File: src/rtl/multicycle_control_fsm_if.sv
// Memory port handshake between the multi-cycle control sequencer and the
// shared instruction/data memory.
//   mem_req   : access request, held until mem_ready
//   mem_we    : write strobe, valid with mem_req
//   adr_src   : 0 = address from PC, 1 = address from ALU result register
//   mem_ready : memory completes the current request this cycle
interface multicycle_control_fsm_if;
  logic mem_req;
  logic mem_we;
  logic adr_src;
  logic mem_ready;

  modport master (
    output mem_req,
    output mem_we,
    output adr_src,
    input  mem_ready
  );

  modport slave (
    input  mem_req,
    input  mem_we,
    input  adr_src,
    output mem_ready
  );
endinterface

File: src/rtl/multicycle_control_fsm.sv
// Control sequencer for the multi-cycle RV32I core. Steps each instruction
// through FETCH/DECODE/EXEC/MEM/WB states and drives the datapath enables and
// mux selects, with a memory ready handshake, a wait-state timeout and a
// retired-instruction counter.
//
// Ports:
//   clk, rst        : clock (rising edge), asynchronous active-high reset
//   mem             : memory handshake (master side: mem_req/mem_we/adr_src out,
//                     mem_ready in)
//   opcode, funct3, funct7b5, zero : instruction fields and ALU zero flag
//   ir_we, pc_we, reg_we           : datapath load enables
//   alu_src_a, alu_src_b, alu_op, result_src : datapath mux selects
//   instr_retired   : one-cycle pulse in the final cycle of each instruction
//   retire_count    : retired instruction count, wraps
//   halted, fault   : sticky stop / memory-timeout flags, cleared by rst
//
// Build option: define ILLEGAL_TRAP_EN to halt on an unknown opcode in an
// ILLEGAL state; otherwise an unknown opcode retires as a NOP.
module multicycle_control_fsm #(
  parameter int unsigned MEM_TIMEOUT = 15,
  parameter int unsigned TMO_W       = 4,
  parameter int unsigned RETIRE_W    = 32
) (
  input  logic                    clk,
  input  logic                    rst,
  multicycle_control_fsm_if.master mem,
  input  logic [6:0]              opcode,
  input  logic [2:0]              funct3,
  input  logic                    funct7b5,
  input  logic                    zero,
  output logic                    ir_we,
  output logic                    pc_we,
  output logic                    reg_we,
  output logic [1:0]              alu_src_a,
  output logic [1:0]              alu_src_b,
  output logic [1:0]              alu_op,
  output logic [1:0]              result_src,
  output logic                    instr_retired,
  output logic [RETIRE_W-1:0]     retire_count,
  output logic                    halted,
  output logic                    fault
);

  localparam logic [6:0] OP_LOAD   = 7'b0000011;
  localparam logic [6:0] OP_STORE  = 7'b0100011;
  localparam logic [6:0] OP_RTYPE  = 7'b0110011;
  localparam logic [6:0] OP_ITYPE  = 7'b0010011;
  localparam logic [6:0] OP_BRANCH = 7'b1100011;
  localparam logic [6:0] OP_JAL    = 7'b1101111;

  localparam logic [1:0] SRC_A_PC    = 2'b00;
  localparam logic [1:0] SRC_A_OLDPC = 2'b01;
  localparam logic [1:0] SRC_A_RS1   = 2'b10;
  localparam logic [1:0] SRC_B_RS2   = 2'b00;
  localparam logic [1:0] SRC_B_IMM   = 2'b01;
  localparam logic [1:0] SRC_B_FOUR  = 2'b10;
  localparam logic [1:0] ALU_ADD     = 2'b00;
  localparam logic [1:0] ALU_SUB     = 2'b01;
  localparam logic [1:0] ALU_FUNCT   = 2'b10;
  localparam logic [1:0] RES_ALUOUT  = 2'b00;
  localparam logic [1:0] RES_MEMDATA = 2'b01;
  localparam logic [1:0] RES_ALU     = 2'b10;

  localparam bit              TMO_EN    = (MEM_TIMEOUT != 0);
  localparam logic [TMO_W-1:0] TMO_LIMIT = TMO_W'(MEM_TIMEOUT);

  typedef enum logic [3:0] {
    IDLE, FETCH, DECODE, MEMADR, MEMRD, MEMWB, MEMWR,
    EXEC_R, EXEC_I, ALU_WB, BRANCH, JAL, FAULT, ILLEGAL
  } state_t;

  state_t           state;
  state_t           state_next;
  logic [TMO_W-1:0] stall_cnt;
  logic             mem_phase;
  logic             stalled;
  logic             timeout_hit;
  logic             req;
  logic             we;
  logic             adr;

  // funct7b5 and funct3[2:1] are decoded by the ALU decoder, not here
  logic unused_fields;
  assign unused_fields = ^{funct7b5, funct3[2:1]};

  assign mem.mem_req = req;
  assign mem.mem_we  = we;
  assign mem.adr_src = adr;

  // A stall is a memory-phase cycle without mem_ready; hitting the limit
  // while still stalled diverts to FAULT (a late mem_ready still wins)
  assign mem_phase   = (state == FETCH) || (state == MEMRD) || (state == MEMWR);
  assign stalled     = mem_phase && !mem.mem_ready;
  assign timeout_hit = TMO_EN && stalled && (stall_cnt == TMO_LIMIT);

  // State register
  always_ff @(posedge clk or posedge rst) begin
    if (rst) state <= IDLE;
    else     state <= state_next;
  end

  // Next-state and datapath control decode
  always_comb begin
    state_next    = state;
    req           = 1'b0;
    we            = 1'b0;
    adr           = 1'b0;
    ir_we         = 1'b0;
    pc_we         = 1'b0;
    reg_we        = 1'b0;
    alu_src_a     = SRC_A_PC;
    alu_src_b     = SRC_B_RS2;
    alu_op        = ALU_ADD;
    result_src    = RES_ALUOUT;
    instr_retired = 1'b0;
    case (state)
      IDLE: state_next = FETCH;
      FETCH: begin
        req        = 1'b1;
        alu_src_b  = SRC_B_FOUR;
        result_src = RES_ALU;
        if (mem.mem_ready) begin
          ir_we      = 1'b1;
          pc_we      = 1'b1;
          state_next = DECODE;
        end
      end
      DECODE: begin
        // branch/jump target precompute into the ALU result register
        alu_src_a = SRC_A_OLDPC;
        alu_src_b = SRC_B_IMM;
        case (opcode)
          OP_LOAD, OP_STORE: state_next = MEMADR;
          OP_RTYPE:          state_next = EXEC_R;
          OP_ITYPE:          state_next = EXEC_I;
          OP_BRANCH:         state_next = BRANCH;
          OP_JAL:            state_next = JAL;
          default: begin
`ifdef ILLEGAL_TRAP_EN
            state_next = ILLEGAL;
`else
            instr_retired = 1'b1;
            state_next    = FETCH;
`endif
          end
        endcase
      end
      MEMADR: begin
        alu_src_a  = SRC_A_RS1;
        alu_src_b  = SRC_B_IMM;
        state_next = (opcode == OP_STORE) ? MEMWR : MEMRD;
      end
      MEMRD: begin
        req = 1'b1;
        adr = 1'b1;
        if (mem.mem_ready) state_next = MEMWB;
      end
      MEMWB: begin
        result_src    = RES_MEMDATA;
        reg_we        = 1'b1;
        instr_retired = 1'b1;
        state_next    = FETCH;
      end
      MEMWR: begin
        req = 1'b1;
        we  = 1'b1;
        adr = 1'b1;
        if (mem.mem_ready) begin
          instr_retired = 1'b1;
          state_next    = FETCH;
        end
      end
      EXEC_R: begin
        alu_src_a  = SRC_A_RS1;
        alu_src_b  = SRC_B_RS2;
        alu_op     = ALU_FUNCT;
        state_next = ALU_WB;
      end
      EXEC_I: begin
        alu_src_a  = SRC_A_RS1;
        alu_src_b  = SRC_B_IMM;
        alu_op     = ALU_FUNCT;
        state_next = ALU_WB;
      end
      ALU_WB: begin
        reg_we        = 1'b1;
        instr_retired = 1'b1;
        state_next    = FETCH;
      end
      BRANCH: begin
        // funct3[0] selects bne over beq
        alu_src_a     = SRC_A_RS1;
        alu_src_b     = SRC_B_RS2;
        alu_op        = ALU_SUB;
        pc_we         = zero ^ funct3[0];
        instr_retired = 1'b1;
        state_next    = FETCH;
      end
      JAL: begin
        // PC takes the precomputed target while the ALU forms oldPC+4 for rd
        alu_src_a  = SRC_A_OLDPC;
        alu_src_b  = SRC_B_FOUR;
        pc_we      = 1'b1;
        state_next = ALU_WB;
      end
      FAULT, ILLEGAL: state_next = state;
      default:        state_next = IDLE;
    endcase
    if (timeout_hit) state_next = FAULT;
  end

  // Consecutive stall counter, cleared on mem_ready or any state change
  always_ff @(posedge clk or posedge rst) begin
    if (rst) begin
      stall_cnt <= '0;
    end else if (!stalled || (state_next != state)) begin
      stall_cnt <= '0;
    end else if (stall_cnt != '1) begin
      stall_cnt <= stall_cnt + TMO_W'(1);
    end
  end

  // Retire counter and sticky status flags
  always_ff @(posedge clk or posedge rst) begin
    if (rst) begin
      retire_count <= '0;
      halted       <= 1'b0;
      fault        <= 1'b0;
    end else begin
      if (instr_retired) retire_count <= retire_count + RETIRE_W'(1);
      if (state_next == FAULT) begin
        halted <= 1'b1;
        fault  <= 1'b1;
      end
      if (state_next == ILLEGAL) halted <= 1'b1;
    end
  end

endmodule

File: src/flat_wrapper.sv
// flat-port wrapper written by rule: the top's interface ports become plain ports
module multicycle_control_fsm_flat 
#(
  parameter int unsigned MEM_TIMEOUT = 15,
  parameter int unsigned TMO_W       = 4,
  parameter int unsigned RETIRE_W    = 32
)
  (clk, rst, opcode, funct3, funct7b5, zero, ir_we, pc_we, reg_we, alu_src_a, alu_src_b, alu_op, result_src, instr_retired, retire_count, halted, fault, mem_mem_req, mem_mem_we, mem_adr_src, mem_mem_ready);
  multicycle_control_fsm_if mem_i ();
  input  logic clk;
  input  logic rst;
  input  logic [6:0] opcode;
  input  logic [2:0] funct3;
  input  logic funct7b5;
  input  logic zero;
  output logic ir_we;
  output logic pc_we;
  output logic reg_we;
  output logic [1:0] alu_src_a;
  output logic [1:0] alu_src_b;
  output logic [1:0] alu_op;
  output logic [1:0] result_src;
  output logic instr_retired;
  output logic [RETIRE_W-1:0] retire_count;
  output logic halted;
  output logic fault;
  output wire logic [$bits(mem_i.mem_req)-1:0] mem_mem_req;
  output wire logic [$bits(mem_i.mem_we)-1:0] mem_mem_we;
  output wire logic [$bits(mem_i.adr_src)-1:0] mem_adr_src;
  input wire logic [$bits(mem_i.mem_ready)-1:0] mem_mem_ready;
  assign mem_mem_req = mem_i.mem_req;
  assign mem_mem_we = mem_i.mem_we;
  assign mem_adr_src = mem_i.adr_src;
  assign mem_i.mem_ready = mem_mem_ready;
  multicycle_control_fsm #(.MEM_TIMEOUT(MEM_TIMEOUT), .TMO_W(TMO_W), .RETIRE_W(RETIRE_W)) u_core (.clk(clk), .rst(rst), .mem(mem_i), .opcode(opcode), .funct3(funct3), .funct7b5(funct7b5), .zero(zero), .ir_we(ir_we), .pc_we(pc_we), .reg_we(reg_we), .alu_src_a(alu_src_a), .alu_src_b(alu_src_b), .alu_op(alu_op), .result_src(result_src), .instr_retired(instr_retired), .retire_count(retire_count), .halted(halted), .fault(fault));
endmodule
File: config.mk
export PLATFORM = ihp-sg13g2
export DESIGN_NAME = multicycle_control_fsm_flat
export DESIGN_NICKNAME = d
export VERILOG_FILES = /design/src/rtl/multicycle_control_fsm_if.sv /design/src/rtl/multicycle_control_fsm.sv /design/src/flat_wrapper.sv
export SDC_FILE = /design/constraint.sdc
export NUM_CORES = 1
export LEC_CHECK = 0
export ABC_AREA = 1
export BUFFER_PORTS_ARGS = -buffer_cell sg13g2_buf_4
export CAP_MARGIN = 20
export CELL_PAD_IN_SITES_DETAIL_PLACEMENT = 1
export CELL_PAD_IN_SITES_GLOBAL_PLACEMENT = 1
export CORE_UTILIZATION = 41
export CTS_BUF_LIST = sg13g2_buf_16
export CTS_CLUSTER_SIZE = 8
export DETAILED_ROUTE_END_ITERATION = 12
export GPL_ROUTABILITY_DRIVEN = 0
export PLACE_DENSITY_LB_ADDON = 0.1
export SLEW_MARGIN = 20
export SYNTH_ARGS = -nofsm -noshare
export SYNTH_HDL_FRONTEND = slang
export SYNTH_SLANG_ARGS = --single-unit
File: constraint.sdc
create_clock -name clk -period 1.85 [get_ports clk]
set_clock_uncertainty 0.1 [all_clocks]
set_input_delay 0.37 -clock clk [delete_from_list [all_inputs] [get_ports clk]]
set_output_delay 0.37 -clock clk [all_outputs]
set_load 0.02 [all_outputs]
==> reports/results.tsv <==
stage	metric	value	unit
outcome	outcome	complete, no violations	
setup_path	CP Data Required Time	1.38	ns
yosys	Synth Register Bits	42	
worst_hold_path	beginning of the worst hold path	u_core.stall_cnt[0]$_DFF_PP0_	
timing	RSZ-0062 raised after global routing	false	
yosys	Synth Warn #	1	
routing	vias	1859	
setup_path	CP arrival	1.26	ns
setup_path	Reg2Reg Setup Slack	0.18	ns
die	Horiz. Die Dim	135	um
clock_network	clock-pin slew on the worst setup and hold paths	0.02	ns
cells_and_area	commonest non-fill, non-tap cell in the layout	buf_4	
pwr	Peak VDD IR	0.00896	V
yosys	top-area cell type share of the netlist area	50.6	%
die	Die Ht	135	um
timing	Worst Tran Pin Value	0.234	ns
routing	DRT iter0 DRCs	69	
routing	DR vias/cell	5.37	
yosys	Seq/Total Area, Yosys	50.6	%
cells_and_area	share of cells above drive strength 1	30.1	%
setup_path	R2R depth	11	
pwr	total power	3210	uW
routing	final WL	8.02	mm
worst_hold_path	hold path cells	1	
setup_path	worst-path maximum fanout	3	
cells_and_area	Final Instance Count excl. Fillers	346	
routing	wire per inst	23.2	um
die	Tap Count	0	
cells_and_area	fill count	637	
clock_network	CTS tree	built	
die	Std-Cell Rows	25	
pwr	Lkg Pwr	0.248	uW
timing	final hold violation count	0	
placement	placed cell count	329	
pwr	Cell Pwr Density	588	mW/mm^2
routing	DRC Markers	0	
setup_path	crit path capture type	output pin	
job	Max Cap Viol	0	
die	Starting Density	43.5	%
clock_network	Root Buffer Master	buf_16	
placement	Detail Placement HPWL	6.49	mm
yosys	main flop type after synthesis	dfrbpq_1	
clock_network	CTS hold repair buffers	0	
global_route	largest net degree at the start of global routing	9	
yosys	Mapped Avg Cell Area	15.6	um^2
setup_path	RR Endpoint	u_core.retire_count[25]$_DFFE_PP0P_	
cells_and_area	final net count	357	
timing	Final setup viols	0	
setup_path	WS Path Type	in -> out	
timing	fmax	0.578	GHz
clock_network	H-tree depth	3	
yosys	Post-Syn Nets	275	
cells_and_area	commonest cells after routing, fill and taps aside	buf_4, dfrbpq_1, inv_1	
timing	final setup TNS	0	ns
timing	worst relative slew slack	90.7	%
routing	First-pass DRT Iterations	4	
die	I/O Pins	64	
die	Die ar.	0.0181	mm^2
setup_path	RR Startpoint	u_core.state[0]$_DFF_PP0_	
setup_path	startpoint types	input pin	
timing	Final min period	1.73	ns
worst_hold_path	Hold Crit Class	reg -> reg	
global_route	Total GRT Usage	6.47	%
yosys	unique cell type count in the Yosys netlist	27	
clock_network	Num CTS Buffers	9	
timing	period utilization	93.5	%
setup_path	worst setup path startpoint	opcode[0]	
clock_network	clk buf depth	2	
global_route	first-pass GRT wire length	13.2	mm
yosys	Netlist Area Pre-Place	0.00406	mm^2
die	core box area	0.00934	mm^2
global_route	total congestion overflow	0	
routing	Detail Route Antenna Nets	0	
clock_network	clock sinks	42	
clock_network	Worst-Skew Late Latency	0.16	ns
yosys	Cells after Synth	260	
cells_and_area	Area Growth Syn to Fin	34.3	%
yosys	Synth area leaders	dfrbpq_1, nand2_1, nor2_1	
timing	Hold WS	0.169	ns
global_route	vias in the first global route	2053	
timing	Final Slew Violations	0	
yosys	area leader, netlist	dfrbpq_1	
cells_and_area	diode count	0	
worst_hold_path	Hold Path End	u_core.stall_cnt[0]$_DFF_PP0_	
global_route	initial antenna violation count	0	
placement	I/O Buffers	60	
timing	max-fanout violation count	0	
==> metal layers <==
metal	routed length, um	GRT usage [%]
Metal3	3400	10.3
Metal2	4610	16.3
Metal4	7	0
Metal5	0	0
==> timing repair <==
action / 4_1_cts / 5_1_grt
setup buffers: 0 / 2
resized for setup: 0 / 0
endpoints found under the setup margin: 0 / 1
==> worst max path at each step <==
| stage | slack [ns] | endpoint | cells past startpoint |
|---|---|---|---|
| global placement | 0.06 | u_core.retire_count[9]$_DFFE_PP0P_ | 12 |
| floorplan | 0.39 | instr_retired | 9 |
| finish | 0.12 | instr_retired | 10 |
| global route | 0.02 | u_core.retire_count[25]$_DFFE_PP0P_ | 11 |
| CTS | 0.07 | instr_retired | 10 |
| detailed placement | 0.05 | u_core.retire_count[9]$_DFFE_PP0P_ | 12 |
==> cell type report <==
type	instances	area [um^2]	share of cell area [%]
inverter	40	241	4.42
clock inverter	6	32.7	0.598
timing repair buffer	72	978	17.9
multi-input combinational	177	1740	31.9
clock buffer	9	408	7.48
sequential	42	2060	37.7
==> where the power goes <==
group / total [uW] / internal [uW] / switching, uW
Combinational: 767 / 335 / 432
Sequential: 1440 / 1350 / 83.4
Clock: 1000 / 715 / 288
Total: 3210 / 2400 / 804
==> synth_stat cells (all sizes together) (4+ instances only) <==
library cell,instances
dfrbpq,42
inv,40
nand2,38
nor2,38
nand3,22
a21oi,15
xnor2,14
nor2b,12
nor3,12
xor2,8
nand4,5
nand2b,4
==> registers in the layout (all words and copies together), names as in the netlist <==
name                 cells
u_core.stall_cnt         4
u_core.fault             1
u_core.retire_count     32
u_core.state             4
u_core.halted            1
==> critical path, stage by stage <==
cell     delay, ns
buf_4         0.07
nand2_2       0.06
inv_1         0.05
nand2_1       0.07
nor3_1        0.16
nor2_1        0.11
nor2b_2       0.11
nor2b_2       0.14
inv_8         0.04
buf_4         0.08
==> logic make-up (layout without fill, tap and decap cells) <==
| kind of cell | after synthesis | in the layout | synth area share [%] |
|---|---|---|---|
| DFF | 42 | 42 | 50.6 |
| xor gates and xnor gates | 22 | 22 | 7.86 |
| and+or+nand+nor | 135 | 135 | 30.3 |
| AOI/OAI and AO/OA | 20 | 20 | 4.69 |
| buffers and inverters | 41 | 127 | 6.52 |
==> through the flow <==
stage / utilization (%) / cell area, um^2 / worst slack (ns)
final: 58.4 / 5460 / 0.120
after global routing: 58.4 / 5460 / 0.0189
after CTS: 58.2 / 5440 / 0.0655
after detailed placement: 53.5 / 5000 / 0.0463
after global placement: 53.5 / 5000 / 0.0575
after floorplan: - / 4060 / 0.394
(Power assumes the default switching activity.)
